### config.mk
export PLATFORM = asap7
export DESIGN_NAME = measurement_scheduler_flat
export DESIGN_NICKNAME = d
export VERILOG_FILES = /design/src/rtl/measurement_scheduler_pkg.sv /design/src/rtl/measurement_scheduler_if.sv /design/src/rtl/measurement_scheduler_tick_generator.sv /design/src/rtl/measurement_scheduler.sv /design/src/flat_wrapper.sv
export SDC_FILE = /design/constraint.sdc
export NUM_CORES = 1
export LEC_CHECK = 0
export ABC_CLOCK_PERIOD_IN_PS = 297
export BUFFER_PORTS_ARGS = -buffer_cell BUFx2_ASAP7_75t_R
export CAP_MARGIN = 5
export CORE_ASPECT_RATIO = 1.5
export CORE_MARGIN = 0.5
export CORE_UTILIZATION = 28
export CORNER = TC
export CTS_BUF_LIST = BUFx4_ASAP7_75t_R
export DETAILED_ROUTE_END_ITERATION = 8
export HOLD_SLACK_MARGIN = 12.0
export PLACE_DENSITY = 0.45
export SLEW_MARGIN = 40
export SYNTH_ARGS = -nofsm -noshare
export SYNTH_HDL_FRONTEND = slang
export SYNTH_HIERARCHICAL = 1
export SYNTH_MINIMUM_KEEP_SIZE = 0
export SYNTH_SLANG_ARGS = --single-unit
### constraint.sdc
# times in ps, capacitances in fF
create_clock -name clk -period 297 [get_ports clk]
set_input_delay 29.7 -clock clk [delete_from_list [all_inputs] [get_ports clk]]
set_output_delay 29.7 -clock clk [all_outputs]
set_load 1 [all_outputs]
### src/rtl/measurement_scheduler_pkg.sv
// Shared types and constants for the measurement scheduler.
package meas_sched_pkg;

  typedef enum logic [2:0] {
    IDLE,
    REQ_ADC,
    START_CONV,
    WAIT_CONV,
    WRITE
  } sched_state_t;

  // Bit of the mode switch that selects the BCD path (1) over the hex path (0).
  localparam int unsigned MODE_BCD_BIT = 1;

  // True when the given mode word requests the BCD conversion path.
  function automatic logic mode_is_bcd(input logic [1:0] mode);
    return mode[MODE_BCD_BIT];
  endfunction

endpackage

### src/rtl/measurement_scheduler_if.sv
// Handshake bundle between the scheduler and the ADC / binary_bcd / display datapath.
interface measurement_scheduler_if;

  logic       enable;
  logic       hold_toggle;
  logic [1:0] mode;
  logic       adc_valid;
  logic       conv_done;
  logic       adc_req;
  logic       conv_start;
  logic       reg_we;
  logic       hold;
  logic       busy;
  logic       timeout_err;

  // Scheduler side.
  modport slave (
    input  enable, hold_toggle, mode, adc_valid, conv_done,
    output adc_req, conv_start, reg_we, hold, busy, timeout_err
  );

  // Environment side (datapath, debouncer, switches).
  modport master (
    output enable, hold_toggle, mode, adc_valid, conv_done,
    input  adc_req, conv_start, reg_we, hold, busy, timeout_err
  );

endinterface

### src/rtl/measurement_scheduler_tick_generator.sv
// Refresh prescaler: counts 0..DIV-1 while enabled and emits a one-cycle tick on the last count.
module tick_generator #(
  parameter int unsigned DIV = 5_000_000
) (
  input  logic clk,
  input  logic reset_n,
  input  logic enable_i,
  output logic tick_o
);

  localparam int unsigned    W    = $clog2(DIV);
  localparam logic [W-1:0]   LAST = W'(DIV - 1);

  logic [W-1:0] count_q, count_d;

  // Advance (and wrap) only while enabled; otherwise the count is frozen.
  always_comb begin
    count_d = count_q;
    if (enable_i) begin
      count_d = (count_q == LAST) ? '0 : count_q + W'(1);
    end
  end

  // Prescaler register.
  always_ff @(posedge clk or negedge reset_n) begin
    if (!reset_n) begin
      count_q <= '0;
    end else begin
      count_q <= count_d;
    end
  end

  // Gated by enable so a frozen count at LAST does not produce a stuck tick.
  assign tick_o = enable_i && (count_q == LAST);

endmodule

### src/rtl/measurement_scheduler.sv
// Measurement/display sequencer: per refresh tick, request an ADC sample, optionally run the
// BCD conversion, then pulse the display register write enable. Button toggles HOLD.
module measurement_scheduler
  import meas_sched_pkg::*;
#(
  parameter int unsigned TICK_DIV = 5_000_000,
  parameter int unsigned TIMEOUT  = 1023
) (
  input  logic                    clk,
  input  logic                    reset_n,
  measurement_scheduler_if.slave  sif
);

  localparam int unsigned  WW        = $clog2(TIMEOUT + 1);
  localparam logic [WW-1:0] WAIT_LAST = WW'(TIMEOUT - 1);

  sched_state_t  state_q, state_d;
  logic [WW-1:0] wait_q,  wait_d;
  logic          bcd_q,   bcd_d;
  logic          hold_q,  hold_d;
  logic          err_q,   err_d;
  logic          tick;

  tick_generator #(
    .DIV (TICK_DIV)
  ) u_tick (
    .clk      (clk),
    .reset_n  (reset_n),
    .enable_i (sif.enable),
    .tick_o   (tick)
  );

  // Next-state logic: FSM, handshake wait counter, path latch, hold flop and sticky error.
  always_comb begin
    state_d = state_q;
    wait_d  = wait_q;
    bcd_d   = bcd_q;
    err_d   = err_q;
    // The toggled hold value is what gates a tick arriving in the same cycle.
    hold_d  = hold_q ^ sif.hold_toggle;

    unique case (state_q)
      IDLE: begin
        if (tick && !hold_d) begin
          state_d = REQ_ADC;
          bcd_d   = mode_is_bcd(sif.mode);
          wait_d  = '0;
        end
      end
      REQ_ADC: begin
        if (sif.adc_valid) begin
          state_d = bcd_q ? START_CONV : WRITE;
        end else if (wait_q == WAIT_LAST) begin
          state_d = IDLE;
          err_d   = 1'b1;
        end else begin
          wait_d = wait_q + WW'(1);
        end
      end
      START_CONV: begin
        state_d = WAIT_CONV;
        wait_d  = '0;
      end
      WAIT_CONV: begin
        if (sif.conv_done) begin
          state_d = WRITE;
        end else if (wait_q == WAIT_LAST) begin
          state_d = IDLE;
          err_d   = 1'b1;
        end else begin
          wait_d = wait_q + WW'(1);
        end
      end
      WRITE: begin
        state_d = IDLE;
      end
      default: begin
        state_d = IDLE;
      end
    endcase
  end

  // State registers.
  always_ff @(posedge clk or negedge reset_n) begin
    if (!reset_n) begin
      state_q <= IDLE;
      wait_q  <= '0;
      bcd_q   <= 1'b0;
      hold_q  <= 1'b0;
      err_q   <= 1'b0;
    end else begin
      state_q <= state_d;
      wait_q  <= wait_d;
      bcd_q   <= bcd_d;
      hold_q  <= hold_d;
      err_q   <= err_d;
    end
  end

  // Moore outputs decoded purely from registered state.
  assign sif.adc_req     = (state_q == REQ_ADC);
  assign sif.conv_start  = (state_q == START_CONV);
  assign sif.reg_we      = (state_q == WRITE);
  assign sif.busy        = (state_q != IDLE);
  assign sif.hold        = hold_q;
  assign sif.timeout_err = err_q;

endmodule
### src/flat_wrapper.sv
// flat-port wrapper written by rule: the top's interface ports become plain ports
module measurement_scheduler_flat import meas_sched_pkg::*;
#(
  parameter int unsigned TICK_DIV = 5_000_000,
  parameter int unsigned TIMEOUT  = 1023
)
  (clk, reset_n, sif_enable, sif_hold_toggle, sif_mode, sif_adc_valid, sif_conv_done, sif_adc_req, sif_conv_start, sif_reg_we, sif_hold, sif_busy, sif_timeout_err);
  measurement_scheduler_if sif_i ();
  input  logic clk;
  input  logic reset_n;
  input wire logic [$bits(sif_i.enable)-1:0] sif_enable;
  input wire logic [$bits(sif_i.hold_toggle)-1:0] sif_hold_toggle;
  input wire logic [$bits(sif_i.mode)-1:0] sif_mode;
  input wire logic [$bits(sif_i.adc_valid)-1:0] sif_adc_valid;
  input wire logic [$bits(sif_i.conv_done)-1:0] sif_conv_done;
  output wire logic [$bits(sif_i.adc_req)-1:0] sif_adc_req;
  output wire logic [$bits(sif_i.conv_start)-1:0] sif_conv_start;
  output wire logic [$bits(sif_i.reg_we)-1:0] sif_reg_we;
  output wire logic [$bits(sif_i.hold)-1:0] sif_hold;
  output wire logic [$bits(sif_i.busy)-1:0] sif_busy;
  output wire logic [$bits(sif_i.timeout_err)-1:0] sif_timeout_err;
  assign sif_i.enable = sif_enable;
  assign sif_i.hold_toggle = sif_hold_toggle;
  assign sif_i.mode = sif_mode;
  assign sif_i.adc_valid = sif_adc_valid;
  assign sif_i.conv_done = sif_conv_done;
  assign sif_adc_req = sif_i.adc_req;
  assign sif_conv_start = sif_i.conv_start;
  assign sif_reg_we = sif_i.reg_we;
  assign sif_hold = sif_i.hold;
  assign sif_busy = sif_i.busy;
  assign sif_timeout_err = sif_i.timeout_err;
  measurement_scheduler #(.TICK_DIV(TICK_DIV), .TIMEOUT(TIMEOUT)) u_core (.clk(clk), .reset_n(reset_n), .sif(sif_i));
endmodule
==> results of run 1 <==
[sequential cells by signal (all words and copies together), names as in the netlist]
signal	cells
u_core/wait_q	10
u_core/bcd_q	1
u_core/sif.timeout_err	1
u_core/state_q	3
u_core/sif.hold	1
u_core/u_tick/count_q	23
[metal layers]
metal	part of all wire	wire length (um)	vias to the layer above	GRT usage
M1	-	-	994	-
M2	0.35	248	1471	0.122
M3	0.58	413	91	0.146
M4	0.042	30	16	0.0146
M5	0.021	15	0	0.0189
M6	0	0	0	0
M7	0	0	-	0
[repair_timing]
item | 4_1_cts | 5_1_grt
setup buffers | 2 | 2
pin swaps | 6 | 3
hold endpoints to repair | 44 | 8
hold buffers | 7 | 2
setup endpoints to repair | 15 | 15
gates cloned | 1 | 1
resized for setup | 1 | 1
[stage by stage]
stage | hold WS (ps) | instances | power (mW) | worst slack, ps | TNS [ps]
2_1_floorplan | 8.54 | 267 | 0.252 | -23.4 | -188
3_3_place_gp | 55.5 | 410 | 0.292 | -20.4 | -168
3_5_place_dp | 55.6 | 410 | 0.293 | -20.5 | -175
4_1_cts | 14.2 | 428 | 0.386 | -23.7 | -142
5_1_grt | 13.3 | 435 | 0.401 | -32.1 | -243
6_report | 13.3 | 435 | 0.386 | -27.4 | -182
[layout make-up]
class	instances	area [um^2]
clock buffer	5	0.510
clock inverter	3	0.190
fill	633	73.1
inverter	28	1.25
multi-input combinational	150	16.3
sequential	39	14.8
tap	98	2.86
tie	39	1.71
timing repair buffer	73	6.46
[kinds of logic after synthesis]
family | Yosys count | share of synthesized area
AND/OR/NAND/NOR | 98 | 0.288
flip-flops | 39 | 0.443
other | 2 | 0.00262
AO/OA/AOI/OAI | 37 | 0.131
buffers and inverters | 40 | 0.0682
XOR/XNOR | 14 | 0.0673
[placed cells by master (no fill, tap or decap), types with 2 or more instances in the layout]
cell / n
AND2x2: 5
AND3x1: 15
AND4x1: 2
AND5x1: 5
AO21x1: 10
AO221x1: 2
AO221x2: 3
BUFx2: 21
BUFx3: 48
BUFx4: 5
BUFx6f: 2
DFFASRHQNx1: 39
INVx1: 26
INVx2: 4
NAND2x1: 10
NOR2x1: 8
NOR3x1: 3
OA211x2: 6
OA21x2: 5
OAI21x1: 7
OR2x2: 5
OR2x4: 2
OR3x1: 14
OR4x1: 20
OR5x1: 6
TIEHIx1: 39
XNOR2x2: 4
XOR2x2: 10
[worst reg2reg max path: stages, from the launching register on]
cell and delay [ps]:
DFFASRHQNx1 65, INVx1 18, AND4x1 30, AND5x1 41, AND5x1 40, AO21x1 19, OA211x2 35, BUFx6f 22
AO21x1 18, OA21x2 21
[worst min path at each step]
stage               slack (ps)                        end  cells past startpoint
detailed placement          56     u_core/sif.timeout_err                      1
floorplan                    9               u_core/bcd_q                      0
finish                      13  u_core/u_tick/count_q[16]                      4
global placement            56               u_core/bcd_q                      2
CTS                         14   u_core/u_tick/count_q[0]                      3
global route                13   u_core/u_tick/count_q[0]                      3
[power groups by stage]
| stage | clock network [mW] | logic [mW] | registers [mW] |
|---|---|---|---|
| after detailed placement | 0 | 0.123 | 0.170 |
| after global placement | 0 | 0.122 | 0.170 |
| after global routing | 0.0956 | 0.139 | 0.167 |
| after CTS | 0.0915 | 0.129 | 0.166 |
| after floorplan | 0 | 0.0803 | 0.172 |
| final | 0.0887 | 0.132 | 0.166 |
==> run metrics, run 1 <==
H-tree levels=2; Max-cap violations=0; fin. max-slew vios=0; die area=142 um^2; Setup-failing EPs final=11; area of the mapped netlist=between 30 and 40 um^2; RSZ-0062 raised after global routing=yes; startpoint types=flip-flop; internal reg-to-reg setup slack=-27 ps; CTS tree=done; routed wire length=roughly 700 um; Die X=between 9 and 10 um; cell-internal power=258 uW; Worst Clk Skew=4.88 ps; hpwl dp=514 um; Core Area=~120 um^2; worst-path fanout max=3; share of cells above drive strength 1=0.377; CTS Buffer Depth=2; sw power=128 uW; post-synthesis cell count=230; largest stage delay on the critical path=between 60 and 70 ps; Final ANT Viol Nets=0; GR Util All Layers=0.0628; crit path capture=u_core/wait_q[8]; cell family with most CP delay=simple AND/OR/NAND/NOR gates; clock network power share=0.230; Post-DP Area=41.7 um^2; cell area after layout=44.1 um^2; power per cell area=8760 nW/um^2; fmax=3080 MHz; Crit path buffers/inverters=2; Worst Setup End Kind=flip-flop; via count=2572; Antenna diodes=0; Worst EP arrival=366 ps; most frequent cell after synthesis=DFFASRHQNx1; Leakage=33.8 nW; synthesized area per cell=between 0.1 and 0.15 um^2; vias in the first global route=2392; synthesized flop and latch total=39; Least-Margin Pin Slew=74.5 ps; post-DR wirelength/cell=1.63 um; critical path type=reg2reg; row count=49; number of library cell types mapped by synthesis=35; Initial Util=0.285; critical path required time=roughly 340 ps; post-synth top area share=0.443; Final min period=324 ps; number of clock sinks=39; ratio of routed vias to standard cells=between 5 and 6; Reg power frac=0.429; slowest CP cell=DFFASRHQNx1; Ports=14; commonest cells in the netlist=DFFASRHQNx1 (39), INVx1 (27), OR4x1 (20); global-route wire length before repair=1.13 mm; area leader, netlist=DFFASRHQNx1; leading register cell type out of synthesis=DFFASRHQNx1; Final period util=1.09; depth of the worst register-to-register path=9; fraction of registers with async set or reset after synthesis=1.00; port bufs=12; critical path depth=9; GRT overflow=0; cts bufs inserted=5; hold crit path type=in2async; Placer Congestion=0.496; 1st-iter DRT viols=75; # nets final=between 300 and 400; VDD IR-drop max=slightly below 0.002 V; failing checks=setup timing; DRC Markers=0; capturing point of the worst reg2reg path=u_core/wait_q[8]; Critical Path Source=u_core/u_tick/count_q[22]; final setup margin=-27.4 ps; synth top area cells=DFFASRHQNx1 (44%), OR4x1 (6.1%), XOR2x2 (4.8%); chip height=14.4 um; first-pass detailed-route iteration total=4; worst-path cell chain=INVx1 > AND4x1 > AND5x1 > AND5x1 > AO21x1 > OA211x2 > BUFx6f > AO21x1 > OA21x2; Comb pwr share=0.342; worst skew pair latency=58 ps; Final Hold Viols=0; final core occ=0.376; yosys warns=34; Reg clk slew, reported paths=25 ps; slew margin rel.=0.767; Syn-to-layout area delta=32.2%; Root Buffer=BUFx4; status=finished with violations; RR Startpoint=u_core/u_tick/count_q[22]; Sw Share=0.331; largest net degree at the start of global routing=40; Seq/Total Area, Yosys=0.443
Power figures use the tool's default switching activity.
==> run 2: changes to the inputs <==
--- a/config.mk
+++ b/config.mk
@@ -8,7 +8,7 @@
 export ABC_CLOCK_PERIOD_IN_PS = 297
 export BUFFER_PORTS_ARGS = -buffer_cell BUFx2_ASAP7_75t_R
 export CAP_MARGIN = 5
-export CORE_ASPECT_RATIO = 1.5
+export CORE_ASPECT_RATIO = 0.7
 export CORE_MARGIN = 0.5
 export CORE_UTILIZATION = 28
 export CORNER = TC
==> run 2 against run 1 <==
Against the previous run: the flow still finishes with violations (setup timing); design area shrank 1.6%; sequential share of layout area up 0.53 points; fmax grew 0.65%; first-iteration DRC count is 2.7% higher; routed wire length increased by 0.42%; critical endpoint unchanged.
==> run metrics, run 2 (synthesized netlist as in run 1, its figures left out) <==
Max-cap violations=0 (unchanged); fmax=3100 MHz (was 3080 MHz); vias in the first global route=2242 (was 2392); Reg clk slew, reported paths=24 ps (was 25 ps); number of clock sinks=39 (unchanged); row count=33 (was 49); global-route wire length before repair=1.10 mm (was 1.13 mm); fillcell total=597 (was 633); most common cell after layout, fill and taps aside=BUFx3 (unchanged); critical path type=reg2reg (unchanged); via count=2621 (was 2572); failing checks=setup timing (unchanged); Crit path buffers/inverters=2 (unchanged); largest stage delay on the critical path=64 ps (was 65 ps); die area=142 um^2 (about the same); hpwl dp=492 um (was 514 um); Worst EP arrival=365 ps (was 366 ps); sw power=128 uW (about the same); worst skew pair latency=58 ps (about the same); RR Startpoint=u_core/u_tick/count_q[22] (unchanged); cell-internal power=264 uW (was 258 uW); Sw Share=0.327 (was 0.331); Ports=14 (unchanged); internal reg-to-reg setup slack=-25 ps (was -27 ps); Core Area=115 um^2 (was 117 um^2); Antenna diodes=0 (unchanged); H-tree levels=2 (unchanged); M4 WL=56 um (was 30 um); wire length on M3=291 um (was 413 um); slew margin rel.=0.769 (was 0.767); # nets final=346 (was 344); worst-path cell chain=INVx1 > AND4x1 > AND5x1 > AND5x1 > AO21x1 > OA211x2 > BUFx6f > AO21x1 > OA21x2 (unchanged); port bufs=12 (unchanged); Placer Congestion=0.547 (was 0.496); CTS tree=done (unchanged); Setup-failing EPs final=11 (unchanged); hold crit path type=in2reg (was in2async); Root Buffer=BUFx4 (unchanged); Worst Setup End Kind=flip-flop (unchanged); cell area after layout=43.4 um^2 (was 44.1 um^2); Syn-to-layout area delta=30.1% (was 32.2%); Die X=14.0 um (was 9.91 um); Comb pwr share=0.340 (was 0.342); chip height=10.1 um (was 14.4 um); cts bufs inserted=5 (unchanged); Final min period=322 ps (was 324 ps); clock network power share=0.242 (was 0.230); startpoint types=flip-flop (unchanged); Reg power frac=0.417 (was 0.429); post-DR wirelength/cell=1.76 um (was 1.63 um); fin. max-slew vios=0 (unchanged); Final ANT Viol Nets=0 (unchanged); GR Util All Layers=0.0626 (was 0.0628); worst-path fanout max=3 (unchanged); critical path required time=340 ps (was 339 ps); WHS Endpoint=u_core/u_tick/count_q[0]; Least-Margin Pin Slew=74.0 ps (was 74.5 ps); M2 wire length=357 um (was 248 um); Final period util=1.09 (about the same); routed wire length=711 um (was 708 um); Final Hold Viols=0 (unchanged); capturing point of the worst reg2reg path=u_core/wait_q[8] (unchanged); status=finished with violations (unchanged); Finished Layout Cells=405 (was 435); most frequent cells in the layout=BUFx3 (48), DFFASRHQNx1 (39), TIEHIx1 (39), INVx1 (26), BUFx2 (22) (was BUFx3 (48), DFFASRHQNx1 (39), TIEHIx1 (39), INVx1 (26), BUFx2 (21)); critical path depth=9 (unchanged); CTS Buffer Depth=2 (unchanged); Biggest register=u_core/u_tick/count_q (unchanged); max reg flops=23 (unchanged); Initial Util=0.289 (was 0.285); Post-DP Area=40.8 um^2 (was 41.7 um^2); depth of the worst register-to-register path=9 (unchanged); uppermost layer routed=M5 (unchanged); power per cell area=9050 nW/um^2 (was 8760 nW/um^2); Cells after DPL=378 (was 410); Storage cell area=14.8 um^2 (unchanged); post-route setup TNS=-166 ps (was -182 ps); Design Power=393 uW (was 386 uW); Leakage=34.2 nW (was 33.8 nW); Hold Path Depth=3; VDD IR-drop max=0.00227 V (was 0.00196 V); Multi-input gate area=16.3 um^2 (unchanged); RSZ-0062 raised after global routing=yes (unchanged); ratio of routed vias to standard cells=6.47 (was 5.91); GRT overflow=0 (unchanged); hold path startpoint=sif_enable; final setup margin=-25.3 ps (was -27.4 ps); largest net degree at the start of global routing=40 (unchanged); cell family with most CP delay=simple AND/OR/NAND/NOR gates (unchanged); 1st-iter DRT viols=77 (was 75); Top Registers=u_core/u_tick/count_q (23), u_core/wait_q (10), u_core/state_q (3) (unchanged); share of cells above drive strength 1=0.381 (was 0.377); DRC Markers=0 (unchanged); Worst Clk Skew=4.73 ps (was 4.88 ps); first-pass detailed-route iteration total=2 (was 4); slowest CP cell=DFFASRHQNx1 (unchanged)
-- run 2: timing repair --
action,4_1_cts,5_1_grt
gates resized for setup,1,0
hold buffers,7,2
gates cloned,1,1
endpoints found under the setup margin,12,16
pin swaps,4,4
setup buffers,4,2
hold endpoints to repair,44,10
-- run 2: worst max-delay path by stage --
stage                         startpoint               end  slack, ps
6_report       u_core/u_tick/count_q[22]  u_core/wait_q[8]        -25
5_1_grt        u_core/u_tick/count_q[11]  u_core/wait_q[8]        -37
4_1_cts        u_core/u_tick/count_q[11]  u_core/wait_q[8]        -26
3_5_place_dp   u_core/u_tick/count_q[22]  u_core/wait_q[6]        -25
3_3_place_gp   u_core/u_tick/count_q[22]  u_core/wait_q[6]        -25
2_1_floorplan  u_core/u_tick/count_q[11]  u_core/wait_q[2]        -23
-- run 2: through the flow --
step                      worst slack (ps)  hold WS [ps]   util
after floorplan                      -23.4          8.54      -
after global placement               -24.6          55.9  0.353
after detailed placement             -25.1          55.2  0.353
after CTS                            -26.4          13.0  0.369
after global routing                 -36.5          13.7  0.376
final                                -25.3          14.9  0.376
-- run 2: area by class of cell --
class / instances / area share
Clock inverter: 2 / 0.00336
Inverter: 28 / 0.0289
Tap cell: 66 / 0.0443
Clock buffer: 6 / 0.0141
Timing Repair Buffer: 75 / 0.153
Multi-Input combinational cell: 150 / 0.376
Tie cell: 39 / 0.0393
Sequential cell: 39 / 0.341
-- run 2: power groups by stage --
stage / Sequential (mW) / Clock, mW / Combinational [mW]
2_1_floorplan: 0.172 / 0 / 0.0803
3_3_place_gp: 0.168 / 0 / 0.127
3_5_place_dp: 0.168 / 0 / 0.128
4_1_cts: 0.164 / 0.0979 / 0.130
5_1_grt: 0.165 / 0.101 / 0.140
6_report: 0.164 / 0.0952 / 0.134
-- run 2: per-layer routing --
metal  track usage  up-vias
M1               -      998
M2           0.174     1490
M3           0.104      124
M4          0.0183        9
M5          0.0118        0
M6               0        0
M7               0        -
-- run 2: tightest hold or removal path, cell delays in order --
cell and delay, ps:
BUFx2 15, BUFx2 18, XNOR2x2 25
